### src/rtl/queue_drain_reader_pkg.sv
// Shared types and default sizing for the queue drain reader.
package queue_drain_reader_pkg;

    localparam int unsigned DEFAULT_DATA_W = 64;
    localparam int unsigned DEFAULT_DEPTH  = 5;
    localparam int unsigned CNT_W          = 3;

    typedef enum logic [1:0] {
        ST_IDLE,
        ST_AGE,
        ST_DRAIN,
        ST_REPORT
    } state_e;

endpackage

### src/rtl/queue_drain_reader_occ_tracker.sv
// Shadow occupancy counter of the attached queue plus the sticky protocol-error flag.
module occ_tracker
    import queue_drain_reader_pkg::*;
#(
    parameter int unsigned DEPTH = DEFAULT_DEPTH
) (
    input  logic             clk_i,
    input  logic             rst_i,
    input  logic             en_i,
    input  logic             push_valid_i,
    input  logic             pop_valid_i,
    input  logic             pop_i,
    output logic [CNT_W-1:0] occ_o,
    output logic [CNT_W-1:0] occ_next_c_o,
    output logic             err_o
);

    logic [CNT_W-1:0] occ_q, occ_d;
    logic             err_q, err_d;

    // Saturating occupancy update; overflow, underflow and an unanswered pop all latch err.
    always_comb begin
        occ_d = occ_q;
        err_d = err_q;
        if (en_i) begin
            if (push_valid_i && !pop_valid_i && (occ_q != CNT_W'(DEPTH))) begin
                occ_d = occ_q + CNT_W'(1);
            end else if (pop_valid_i && !push_valid_i && (occ_q != '0)) begin
                occ_d = occ_q - CNT_W'(1);
            end
            if ((push_valid_i && !pop_valid_i && (occ_q == CNT_W'(DEPTH))) ||
                (pop_valid_i && (occ_q == '0)) ||
                (pop_i && !pop_valid_i && (occ_q != '0))) begin
                err_d = 1'b1;
            end
        end
    end

    always_ff @(posedge clk_i) begin
        if (rst_i) begin
            occ_q <= '0;
            err_q <= 1'b0;
        end else begin
            occ_q <= occ_d;
            err_q <= err_d;
        end
    end

    assign occ_o        = occ_q;
    assign occ_next_c_o = occ_d;
    assign err_o        = err_q;

endmodule

### src/rtl/queue_drain_reader.sv
// Drains a time-tracking queue on timeout or high water and reports sum/count/max-wait.
// Optional max_waited tracking is enabled by defining READER_MAXWAIT_EN.
module queue_drain_reader
    import queue_drain_reader_pkg::*;
#(
    parameter int unsigned DATA_W     = DEFAULT_DATA_W,
    parameter int unsigned DEPTH      = DEFAULT_DEPTH,
    parameter int unsigned TIMEOUT    = 8,
    parameter int unsigned HIGH_WATER = 4
) (
    input  logic                     clk,
    input  logic                     rst,
    input  logic                     en,
    input  logic                     push_valid,
    input  logic                     pop_valid,
    input  logic signed [DATA_W-1:0] out,
    input  logic signed [DATA_W-1:0] waited,
    output logic                     pop,
    output logic signed [DATA_W-1:0] sum,
    output logic [CNT_W-1:0]         n,
    output logic signed [DATA_W-1:0] max_waited,
    output logic                     report,
    output logic [CNT_W-1:0]         occ,
    output logic                     err
);

    localparam int unsigned AGE_W = (TIMEOUT > 2) ? $clog2(TIMEOUT) : 1;

    state_e                    state_q;
    logic [AGE_W-1:0]          age_q;
    logic signed [DATA_W-1:0]  sum_q;
    logic signed [DATA_W-1:0]  max_q;
    logic [CNT_W-1:0]          n_q;
    logic                      pop_q;
    logic                      report_q;

    logic [CNT_W-1:0]          occ_next_c;
    logic [CNT_W-1:0]          n_inc_c;
    logic                      age_done_c;
    logic                      hw_hit_c;
    logic                      drain_end_c;

    occ_tracker #(
        .DEPTH(DEPTH)
    ) u_occ_tracker (
        .clk_i        (clk),
        .rst_i        (rst),
        .en_i         (en),
        .push_valid_i (push_valid),
        .pop_valid_i  (pop_valid),
        .pop_i        (pop),
        .occ_o        (occ),
        .occ_next_c_o (occ_next_c),
        .err_o        (err)
    );

    assign n_inc_c     = n_q + CNT_W'(1);
    assign age_done_c  = (age_q == AGE_W'(TIMEOUT - 1));
    assign hw_hit_c    = (occ_next_c >= CNT_W'(HIGH_WATER));
    assign drain_end_c = !pop_valid || (occ_next_c == '0) || (n_inc_c == CNT_W'(DEPTH));

    // Drain sequencer; statistics are cleared on DRAIN entry and held until the next one.
    always_ff @(posedge clk) begin
        if (rst) begin
            state_q  <= ST_IDLE;
            age_q    <= '0;
            sum_q    <= '0;
            max_q    <= '0;
            n_q      <= '0;
            pop_q    <= 1'b0;
            report_q <= 1'b0;
        end else if (en) begin
            report_q <= 1'b0;
            case (state_q)
                ST_IDLE: begin
                    age_q <= '0;
                    if (push_valid) begin
                        state_q <= ST_AGE;
                    end
                end
                ST_AGE: begin
                    age_q <= age_q + AGE_W'(1);
                    if (age_done_c || hw_hit_c) begin
                        state_q <= ST_DRAIN;
                        age_q   <= '0;
                        sum_q   <= '0;
                        max_q   <= '0;
                        n_q     <= '0;
                        pop_q   <= 1'b1;
                    end
                end
                ST_DRAIN: begin
                    if (pop_valid) begin
                        sum_q <= sum_q + out;
                        n_q   <= n_inc_c;
`ifdef READER_MAXWAIT_EN
                        if (waited > max_q) begin
                            max_q <= waited;
                        end
`endif
                    end
                    if (drain_end_c) begin
                        state_q  <= ST_REPORT;
                        pop_q    <= 1'b0;
                        report_q <= 1'b1;
                    end
                end
                ST_REPORT: begin
                    age_q   <= '0;
                    state_q <= (occ_next_c != '0) ? ST_AGE : ST_IDLE;
                end
                default: state_q <= ST_IDLE;
            endcase
        end
    end

`ifndef READER_MAXWAIT_EN
    logic unused_waited;
    assign unused_waited = ^waited;
`endif

    // pop drops immediately while the clock enable is low.
    assign pop        = pop_q & en;
    assign sum        = sum_q;
    assign n          = n_q;
    assign max_waited = max_q;
    assign report     = report_q;

endmodule

### config.mk
export PLATFORM = asap7
export DESIGN_NAME = queue_drain_reader
export DESIGN_NICKNAME = d
export VERILOG_FILES = /design/src/rtl/queue_drain_reader_pkg.sv /design/src/rtl/queue_drain_reader_occ_tracker.sv /design/src/rtl/queue_drain_reader.sv
export SDC_FILE = /design/constraint.sdc
export NUM_CORES = 1
export LEC_CHECK = 0
export BUFFER_PORTS_ARGS = -buffer_cell BUFx4_ASAP7_75t_R
export CAP_MARGIN = 20
export CORE_MARGIN = 1
export CORE_UTILIZATION = 30
export CORNER = BC
export CTS_BUF_LIST = BUFx8_ASAP7_75t_R
export CTS_CLUSTER_SIZE = 10
export DETAILED_ROUTE_END_ITERATION = 7
export PLACE_DENSITY = 0.6
export SKIP_LAST_GASP = 1
export SYNTH_ARGS = -nofsm -noshare
export SYNTH_HDL_FRONTEND = slang
export SYNTH_HIERARCHICAL = 1
export SYNTH_MINIMUM_KEEP_SIZE = 0
export SYNTH_SLANG_ARGS = --single-unit
### constraint.sdc
# times in ps, capacitances in fF
create_clock -name clk -period 355 [get_ports clk]
set_input_delay 17.75 -clock clk [delete_from_list [all_inputs] [get_ports clk]]
set_output_delay 17.75 -clock clk [all_outputs]
set_load 3 [all_outputs]
==> Word level (Yosys, flattened, before mapping) <==
Index checks and enable logic that the tools add are counted.
{ "totals": {"ff_bits": 78, "latch_bits": 0, "mem_bits_rw": 0, "rom_bits": 0, "in_bits": 133, "output_inout_bits": 137, "mem_count": 0} }
{ "op_classes": {"add_sub_neg": 5, "n_mul": 0, "n_div": 0, "order_cmp": 1, "n_eq_ne": 11, "n_shift": 0, "muxes": 21, "bitwise": 1, "n_reduce_logical": 28} }
{ "ops": {"columns": ["operator", "n"], "rows": [
  ["$mux W64", 2],
  ["$pmux W64 S2", 1],
  ["$add A64 B64 Y64", 1],
  ["$mux W3", 6],
  ["$pmux W3 S2", 2],
  ["$reduce_and A4 Y1", 3],
  ["$add A3 B1 Y3 const B", 3],
  ["$eq A3 B3 Y1 const B", 3],
  ["$logic_and A1 B1 Y1", 8],
  ["$ne A2 B2 Y1 const B", 4],
  ["$pmux W2 S4", 1],
  ["$logic_not A3 Y1", 2],
  ["$mux W2", 3],
  ["$reduce_bool A3 Y1", 2],
  ["$logic_or A1 B1 Y1", 5],
  ["$mux W1", 5],
  ["$eq A2 B2 Y1 const B", 2],
  ["$reduce_and A2 Y1", 2],
  ["$reduce_bool A2 Y1", 2],
  ["$ge A3 B3 Y1 const B", 1],
  ["$ne A3 B3 Y1 const B", 1],
  ["$sub A3 B1 Y3 const B", 1],
  ["$eq A2 B1 Y1 const B", 1],
  ["$logic_not A1 Y1", 2],
  ["other kinds (4)", 4]
]} }

==> Logic depth before layout (Yosys ltp) <==
Gate-level depths: netlist (run 1).
{ "depth": {"word_depth": 11, "ltp_mapped": 14, "depth_no_buf": 13} }

==> By module <==
The synthesis (run 1) kept the hierarchy.
{ "modules_own_cells": {"columns": ["mod", "n_inst", "cells_each", "area_per_inst_um2", "seq_area_each_um2"], "rows": [
  ["queue_drain_reader", 1, 1362, 152.594, 21.578],
  ["occ_tracker", 1, 52, 6.182, 1.166]
]} }

==> Least setup slack after synthesis (run 1) <==
Ideal clock, no wire load.
{ "synth_path": {"path_type": "reg-to-reg", "from": "reg sum_q[0], in the netlist sum[0]", "to": "reg sum_q[38], in the netlist sum[38]", "setup_time_ps": 15.2, "t_arrival_ps": 307.2, "t_required_ps": 339.8, "slack_ps": 32.6, "stages_incl_launch_ff": 14, "period_less_slack_ps": 322.4, "cell_sequence": "DFFHQNx1 > INVx2 > AND2x2 > FAx1 > INVx1 > AO221x1 > AND5x1 > OA211x2 > OR3x2 > AO221x1 > AO21x1 > XOR2x2 > AND3x1 > AO21x1"} }
{ "synth_via": {"elab_chain_len": 3} }
{ "synth_lines": {"columns": ["item", "line", "text"], "rows": [
  ["from (decl)", "queue_drain_reader.sv:31", "logic signed [DATA_W-1:0] sum_q;"],
  ["from (signal assigned)", "queue_drain_reader.sv:94", "sum_q <= sum_q + out;"],
  ["$add A64 B64 Y64", "queue_drain_reader.sv:94", null],
  ["$mux W64", "queue_drain_reader.sv:93", "if (pop_valid) begin"],
  ["$pmux W64 S2", "queue_drain_reader.sv:74", "case (state_q)"]
]} }
Every way passes these cells. The select of a mux whose other input is x is not followed.
A chain may end at the register's enable or synchronous reset.

==> Final worst setup path (run 1) <==
Ends and elaborated chain as after synthesis.

==> metrics, run 1 <==
Crit. End Element=flop; Final Util=33.77%; Post-CTS Setup Inserts=0; Top FF cell, synth=DFFHQNx1; Worst Path Required=393 ps; initial DRC count=370; CP top delay family=compound AO/OA/AOI/OAI gates; critical path class=reg -> reg; drt first pass iters=5; Setup crit start kind=flop; RSZ-0062 raised after global routing=false; hpwl dp=3685 um; hold depth=3; Tightest Pin Transition=111.8 ps; HP Class=in -> reg; max-slew violation count=0; CP max stage delay=39 ps; Avg WL per Cell=2.738 um; Buffers & Inverters on Critical Path=2; Cell Area, Synth=158.8 um2; port buffer count=141; Pwr per Cell Area=6017 nW/um2; setup TNS=0 ps; H-Tree Depth=3; share of cells above drive strength 1=46.34%; Slew headroom=65.05%; Sink Count=78; Pleak=132.8 nW; nets=1661; DRC=0; M2 usage in global routing=19.92%; Crit path arrival time=369 ps; Cell Chain, Critical Path=INVx2 > AND2x2 > FAx1 > INVx1 > AO221x1 > AND5x1 > OA211x2 > OR3x2 > AO221x1 > AO21x1 > XOR2x2 > AND3x1 > AO21x1; Avg Cell Area, Syn=0.1123 um2; number of max-cap violations=0; Yosys cell types=50; Yosys warnings=33; CTS Root Cell=BUFx8; Final ANT Viol Nets=0; synthesized flop and latch total=78; area of the die=625.3 um2; crit-path max FO=5; Post-Route WL=4654 um; M3 GRT Util=17.82%; core area=520.5 um2; vias in the first global route=12.36k; largest net degree at the start of global routing=37; total track usage=8.801%; Hold-fix buffers, CTS=0; fmax=3015 MHz; CTS tree=built; period utilisation layout=93.44%; Die Span Y=25.01 um; Clock Path Buffers=2; TritonCTS Buffers=9; GR Overflow Total=0; DR vias/cell=8.137; I/O pins=270; Clock Pin Slew Worst Setup and Hold Paths=13 ps; Die Wd=25.01 um; placement row count=84; WP depth=13; dpl cells=1684; area grow syn2layout=10.71%; Layout Cells excl Fill=1700; CP max-delay cell=DFFHQNx1; Final Hold Fails=0; part of the Yosys area used for sequential elements=14.33%; final worst path period need=331.7 ps; outcome=finished, final reports clean; first-pass GRT wire length=6840 um; Starting Density=30.50%; M4 usage=3.071%; synthesized instance count=1414; # setup viols final=0; Worst Skew=3.424 ps; via total after detailed routing=13.83k; asr flop ratio synth=0%; worst skew pair latency=46 ps; reg2reg path depth=13; Antenna Cells=0; gr busiest metal=M2; WHS=5.767 ps; Routability Congestion=0.5857; Post-CTS Resized=0; Peak supply drop=0.002087 V
through the flow:
| stage | total power [W] | setup slack [ps] | area [um2] |
|---|---|---|---|
| CTS | 0.001064 | 25.27 | 175.8 |
| finish | 0.001058 | 23.29 | 175.8 |
| floorplan | 0.0006854 | 32.61 | 161.5 |
| global route | 0.001091 | 16.65 | 175.8 |
| global placement | 0.0007561 | 22.21 | 173.3 |
| detailed placement | 0.0007582 | 21.82 | 173.3 |
registers in the layout, indices dropped and copies added (netlist names):
register,count
sum,64
age_q,3
n,3
u_occ_tracker/occ_o,3
state_q,2
pop_q,1
report,1
u_occ_tracker/err_o,1
worst min-delay path, stage by stage:
cell	delay, ps
BUFx4	18
XNOR2x1	6
AO32x1	18
cells in the final DEF (no fill, tap or decap), types with 6 or more instances in the layout:
master	synthesis	layout
AOI21x1	18	18
XOR2x2	19	19
TIELOx1	1	64
BUFx3	2	14
DFFHQNx1	78	78
OAI22x1	7	7
AND4x1	38	38
INVx1	96	97
INVx2	19	19
MAJx2	19	19
AO22x1	19	19
AO31x2	7	7
OR4x1	21	21
AND2x2	149	149
BUFx8	0	13
BUFx4	0	141
OA211x2	59	59
XNOR2x2	88	88
XNOR2x1	6	6
OR2x2	44	44
AOI211x1	13	13
AND3x1	106	106
NAND2x1	52	52
NOR3x1	8	8
AO32x1	14	14
OA31x2	8	8
OAI21x1	25	25
NOR2x1	46	46
OR3x1	40	40
OA21x2	93	93
AO21x1	121	121
AO221x1	29	29
where the power goes:
part	leakage [nW]	switching, W	internal (W)	total [W]
Sequential	12.9	0.0000128	0.000348	0.000361
Combinational	118	0.000207	0.000182	0.000389
Clock	2.11	0.000139	0.000168	0.000308
Total	133	0.000359	0.000699	0.00106
synthesized netlist by cell type (19+ instances only):
library cell / number / share of area (%)
BUFx2: 110 / 5.1
MAJx2: 19 / 1.6
OA211x2: 59 / 4.3
AND3x1: 106 / 5.8
XNOR2x2: 88 / 8.9
NAND2x1: 52 / 2.9
AND4x1: 38 / 2.4
INVx2: 19 / 0.70
OA21x2: 93 / 6.0
NOR2x1: 46 / 2.5
INVx1: 96 / 2.6
AND2x2: 149 / 8.2
AO21x1: 121 / 6.7
OR4x1: 21 / 1.3
AO221x1: 29 / 2.7
OR3x1: 40 / 2.2
OR2x2: 44 / 2.4
XOR2x2: 19 / 1.9
DFFHQNx1: 78 / 14
OAI21x1: 25 / 1.8
AO22x1: 19 / 1.6
path summary, 6_finish.rpt:
kind            from  endpoint  slack (ps)
min          out[59]   sum[59]           6
max reg2reg   sum[0]   sum[38]          23
min reg2reg  sum[62]   sum[62]          41
max           sum[0]   sum[38]          23
cell families after synthesis:
family | share of synthesized area, %
fa+ha+maj | 1.699
buf+inv | 9.164
simple gates | 29.98
other cells | 0.02755
xor+xnor | 11.47
flops | 14.33
compound gates | 33.33
layer usage:
layer / share of wire (%) / routed length, um
M2: 39 / 1795
M3: 48 / 2214
M4: 11 / 495
M5: 3.2 / 149
M6: 0 / 0
M7: 0 / 0
area by class of cell:
type	instances	area, um2
multi-input combinational	1099	121.4
clock buffer	13	2.274
timing repair buffer	156	15.76
clock inverter	3	0.2041
sequential	78	22.74
tap	168	4.899
fill	2550	344.7
inverter	119	5.657
tie	64	2.799
(Power assumes the default switching activity.)
==> run 2: changes to the inputs <==
- CORE_ASPECT_RATIO: not set -> 1.4
==> run 2 against run 1 <==
  * Clock skew shrank 0.17 ps
  * Clock power fell by 3%
  * Routed wire length up 0.41%
  * Total power decreased by 0.75%
==> metrics, run 2 (same netlist as run 1, synthesis figures left out) <==
outcome=finished, final reports clean; M3 GRT Util=19.66% (+1.8 points); DR vias/cell=7.827 (-3.8%); leading cell type in the layout, fill and taps excluded=AND2x2; area grow syn2layout=11.31%; core area=523.4 um2 (+0.56%); Final Hold Fails=0 (unchanged); number of max-cap violations=0 (unchanged); Antenna Cells=0 (unchanged); reg2reg path depth=13 (unchanged); hold path endpoint=sum[59]; GR Overflow Total=0 (unchanged); gr busiest metal=M3; max-slew violation count=0 (unchanged); Avg WL per Cell=2.698 um (-1.4%); RSZ-0062 raised after global routing=false; fmax=2984 MHz (-1.0%); initial DRC count=339 (-8.4%); port buffer count=141 (unchanged); WHS=5.332 ps (-0.4350 ps); area of the die=626.6 um2 (+0.21%); Crit path arrival time=367 ps (-2 ps); HP Class=in -> reg; FF-to-FF Start=sum[0]; nets=1661 (unchanged); drt first pass iters=5 (unchanged); WL M4=431 um (-13%); Die Wd=21.44 um (-14%); Pleak=133.0 nW (+0.11%); Reg-to-Reg End=sum[44]; period utilisation layout=94.41% (+0.97 points); I/O pins=270 (unchanged); Slew headroom=64.58% (-0.47 points); M3 wire len=2461 um (+11%); M4 usage=2.422% (-0.65 points); setup TNS=0 ps (unchanged); CP max stage delay=40 ps (about the same); WL M2=1662 um (-7.4%); reg2reg setup slack=20 ps (-3 ps); hold_sp=out[59]; final worst path period need=335.1 ps (+3.436 ps); share of cells above drive strength 1=46.34% (unchanged); Final ANT Viol Nets=0 (unchanged); DRC=0 (unchanged); # setup viols final=0 (unchanged); M2 usage in global routing=18.43% (-1.5 points); Tightest Pin Transition=113.3 ps (+1.501 ps); Pwr per Cell Area=5939 nW/um2 (-1.3%); Die Span Y=29.22 um (+17%); placement row count=100 (+19%); most frequent cells in the layout=AND2x2, BUFx4, AO21x1; hold depth=3 (unchanged); Crit. End Element=flop; CP max-delay cell=DFFHQNx1; Worst Path Required=387 ps (-6 ps); cell mode on critical path=AND2x2; Cell Chain, Critical Path=INVx2 > AND2x2 > FAx1 > INVx1 > AO221x1 > AND4x1 > OA21x2 > OR3x2 > AND2x2 > AOI21x1 > XNOR2x2 > OA211x2 > AOI211x1; critical path class=reg -> reg; Post-CTS Setup Inserts=0 (unchanged); total track usage=8.860% (+0.059 points); hpwl dp=3785 um (+2.7%); Peak supply drop=0.002365 V (+13%); first-pass GRT wire length=6948 um (+1.6%); Setup crit start kind=flop; Clock Path Buffers=2 (unchanged); Worst Skew=3.249 ps (-0.1743 ps); max reg flops=64 (unchanged); via total after detailed routing=13.56k (-2.0%); Clock Pin Slew Worst Setup and Hold Paths=15 ps (+2 ps); H-Tree Depth=3 (unchanged); CTS Root Cell=BUFx8; vias in the first global route=12.52k (+1.3%); TritonCTS Buffers=9 (unchanged); crit-path max FO=4 (-1); largest net degree at the start of global routing=35 (-5.4%); Post-Route WL=4673 um (+0.41%); fillers=2564 (+0.55%); Routability Congestion=0.5947 (+1.5%); Sink Count=78 (unchanged); CTS tree=built; worst skew pair latency=46 ps (about the same); Starting Density=30.33% (-0.17 points)
[run 2: layout make-up]
class | count | area, um2 | area share (%)
inverters | 119 | 5.657 | 3.201
well taps | 200 | 5.832 | 3.300
tie cells | 64 | 2.799 | 1.584
clock inverters | 4 | 0.2479 | 0.1402
multi-input cells | 1099 | 121.4 | 68.71
repair buffers | 156 | 15.92 | 9.008
flip-flops and latches | 78 | 22.74 | 12.87
clock buffers | 12 | 2.100 | 1.188
[run 2: worst max-delay path: cells and delay by family (launching register included)]
kind | cells | cell delay (ps)
and+or+nand+nor | 4 | 94
DFF | 1 | 40
AOI/OAI and AO/OA | 5 | 106
buffers and inverters | 2 | 24
xor gates and xnor gates | 1 | 32
adders and majority gates | 1 | 22
[run 2: power breakdown]
group / switching (W) / internal (W)
clock network: 0.000142 / 0.000157
logic: 0.000208 / 0.000182
registers: 0.0000129 / 0.000348
total: 0.000363 / 0.000687
[run 2: worst max-delay path by stage]
stage | from | to | slack (ps) | cells past startpoint
after global routing | sum[0] | sum[44] | 9 | 13
after CTS | sum[0] | sum[38] | 19 | 13
after floorplan | sum[0] | sum[38] | 33 | 13
after global placement | sum[0] | sum[38] | 18 | 13
final | sum[0] | sum[44] | 20 | 13
after detailed placement | sum[0] | sum[38] | 17 | 13
[run 2: stage by stage]
| stage | utilization, % | cells | setup slack, ps | instance area (um2) | total power (W) |
|---|---|---|---|---|---|
| final | 33.77 | 1732 | 19.85 | 176.7 | 0.001050 |
| after global routing | 33.77 | 1732 | 9.482 | 176.7 | 0.001080 |
| after CTS | 33.77 | 1732 | 19.38 | 176.7 | 0.001053 |
| after detailed placement | 33.30 | 1715 | 17.11 | 174.3 | 0.0007593 |
| after global placement | 33.30 | 1715 | 18.41 | 174.3 | 0.0007569 |
| after floorplan | - | 1477 | 32.61 | 161.5 | 0.0006854 |
[run 2: per-layer routing]
metal	up-vias	part of all wire [%]
M5	0	2.5
M4	103	9.2
M7	-	0
M1	5172	-
M2	7539	36
M3	742	53
M6	0	0
[run 2: timing repair]
action	4_1_cts	5_1_grt
endpoints found under the hold margin	8	0
hold buffers	1	0
gates resized for setup	0	0
==> run 3: changes to the inputs <==
- ABC_AREA: not set -> 1
- PLACE_DENSITY: 0.6 -> 0.59
==> run 3 against run 2 <==
  * Sequential power fell by 4%
  * Register-to-register slack improved by 6 ps
  * Synthesized cell count rose by 16%
  * Final area rose by 12%
  * Clock skew fell by 0.11 ps
  * Critical path type unchanged
  * Routed wire length rose by 3.8%
  * Clock-buffer cell count fell by 3
  * Critical endpoint is now sum[32]
==> metrics, run 3 <==
worst skew pair latency=45 ps (about the same); placement row count=106 (+6.0%); leading cell type in the layout, fill and taps excluded=AOI21x1; Top FF cell, synth=DFFHQNx1; Worst Skew=3.138 ps (-0.1114 ps); M4 usage=2.681% (+0.26 points); Final ANT Viol Nets=0 (unchanged); most frequent cells in the layout=AOI21x1, NAND2x1, INVx1; CTS Root Cell=BUFx8; Peak supply drop=0.001905 V (-19%); gr busiest metal=M3; Clock Path Buffers=2 (unchanged); TritonCTS Buffers=9 (unchanged); area of the die=701.9 um2 (+12%); Crit path arrival time=360 ps (-7 ps); Tot Pwr=0.0009403 W (-10%); total track usage=8.427% (-0.43 points); Pwr per Cell Area=4747 nW/um2 (-20%); period utilisation layout=92.64% (-1.8 points); Slew headroom=48.67% (-16 points); synthesized flop and latch total=78 (unchanged); H-Tree Depth=3 (unchanged); M2 usage in global routing=15.86% (-2.6 points); max reg flops=64 (unchanged); fmax=3041 MHz (+1.9%); DRC=0 (unchanged); dpl cells=1981 (+16%); CTS tree=built; ranking of synthesized cells by area=AOI21x1, DFFHQNx1, NAND2x1; Worst Slack Setup Final=26.13 ps (+6.277 ps); fillers=3030 (+18%); core area=590.4 um2 (+13%); nets=1916 (+15%); number of max-cap violations=0 (unchanged); port buffer count=141 (unchanged); asr flop ratio synth=0% (unchanged); max-slew violation count=0 (unchanged); final worst path period need=328.9 ps (-6.277 ps); I/O pins=270 (unchanged); Synth top cells by count=AOI21x1, NAND2x1, INVx1; Synth top area share=18.12% (+3.8 points); Avg Cell Area, Syn=0.1092 um2 (-2.7%); crit-path max FO=19 (+15); initial DRC count=113 (-67%); outcome=finished, final reports clean; Post-Route WL=4850 um (+3.8%); share of cells above drive strength 1=27.87% (-18 points); multi-input combinational cell area=137.0 um2 (+13%); Worst Path Required=386 ps (about the same); setup TNS=0 ps (unchanged); Antenna Cells=0 (unchanged); Starting Density=30.42% (+0.087 points); Clock Pin Slew Worst Setup and Hold Paths=13 ps (-2 ps); RSZ-0062 raised after global routing=false; DR vias/cell=6.659 (-15%); # setup viols final=0 (unchanged); M3 GRT Util=19.46% (-0.20 points); Pleak=135.6 nW (+2.0%); Yosys top cell by area=AOI21x1; Die Span Y=30.95 um (+5.9%); reg2reg setup slack=26 ps (+6 ps); Register Area=22.74 um2 (unchanged); Crit. End Element=flop; part of the Yosys area used for sequential elements=12.66% (-1.7 points); hpwl dp=4301 um (+14%); via total after detailed routing=13.31k (-1.8%); Die Wd=22.68 um (+5.8%); Cell Area, Synth=179.6 um2 (+13%); Yosys warnings=33 (unchanged); synthesized instance count=1644 (+16%); critical path class=reg -> reg; Yosys cell types=43 (-14%); first-pass GRT wire length=7256 um (+4.4%); Tightest Pin Transition=164.3 ps (+50.91 ps); vias in the first global route=12.94k (+3.4%); area grow syn2layout=10.29%; GR Overflow Total=0 (unchanged); Setup crit start kind=flop; count leader, synth=AOI21x1; Sink Count=78 (unchanged); Avg WL per Cell=2.426 um (-10%); largest net degree at the start of global routing=40 (+14%); Final Util=33.55% (-0.22 points); HP Class=in -> reg; Final Hold Fails=0 (unchanged); Setup WS pre-CTS=30.39 ps (+13.28 ps); Routability Congestion=0.6314 (+6.2%); drt first pass iters=3 (-2); Layout Cells excl Fill=1999 (+15%); Post-CTS Resized=0 (unchanged)
[run 3: cell count changes in the layout (fill, tap and decap cells not counted), moves of 93 or more]
cell / before / now
AND2x2: 149 / 29
NOR2x1: 46 / 190
INVx1: 97 / 195
AND3x1: 106 / 12
AOI21x1: 18 / 279
AO21x1: 121 / 28
NAND2x1: 52 / 234
OAI21x1: 25 / 169
[run 3: path summary, 6_finish.rpt]
| kind | from | end | cells after the start |
|---|---|---|---|
| setup / recovery | u_occ_tracker/occ_o[1] | sum[32] | 16 |
| setup reg to reg | u_occ_tracker/occ_o[1] | sum[32] | 16 |
| hold / removal | rst | u_occ_tracker/occ_o[0] | 2 |
| hold reg to reg | u_occ_tracker/err_o | u_occ_tracker/err_o | 1 |
[run 3: kinds of logic after synthesis]
logic type | count (synthesis) | share of synthesized area [%]
compound gates | 524 | 33.42
xor+xnor | 97 | 8.678
fa+ha+maj | 1 | 0.1137
buf+inv | 336 | 11.04
flops | 78 | 12.66
other cells | 1 | 0.02435
simple gates | 607 | 34.06
[run 3: timing repair]
item,4_1_cts,5_1_grt
endpoints found under the hold margin,2,0
hold buffers,2,0
setup buffers,0,0
[run 3: per-stage QoR]
stage	area, um2	hold WS [ps]
global route	198.1	11.74
finish	198.1	12.15
detailed placement	195.9	37.04
CTS	198.1	8.972
floorplan	182.4	12.48
global placement	195.9	36.74
[run 3: critical path, cell delays in order, from the launching register on]
cell and delay [ps]:
DFFHQNx1 51, BUFx3 26, INVx6 8, AND3x1 13
AOI21x1 13, NOR2x1 14, INVx1 9, NAND2x1 12
AO21x2 24, NAND2x2 13, INVx2 10, NAND2x2 10
AOI21x1 12, INVx3 26, BUFx6f 25, NAND2x1 14
AOI21x1 10
[run 3: layout make-up]
cell class,instances,area share (%)
multi-input cells,1229,69.16
flip-flops and latches,78,11.48
inverters,247,5.970
clock buffers,9,0.7950
tie cells,64,1.413
well taps,212,3.121
clock inverters,7,0.2503
repair buffers,153,7.810
[run 3: routing by layer]
metal	vias up	routed length [um]
M1	5384	-
M2	7255	1614
M3	537	2679
M4	131	379
M5	2	164
M6	2	0
M7	-	12
[run 3: report_power, final]
part           internal [W]  total, W  switching [W]  leakage [nW]
clock              0.000124  0.000268       0.000144          1.70
sequential         0.000339  0.000345     0.00000578          12.9
combinational      0.000119  0.000327       0.000208           121
total              0.000582  0.000940       0.000358           136
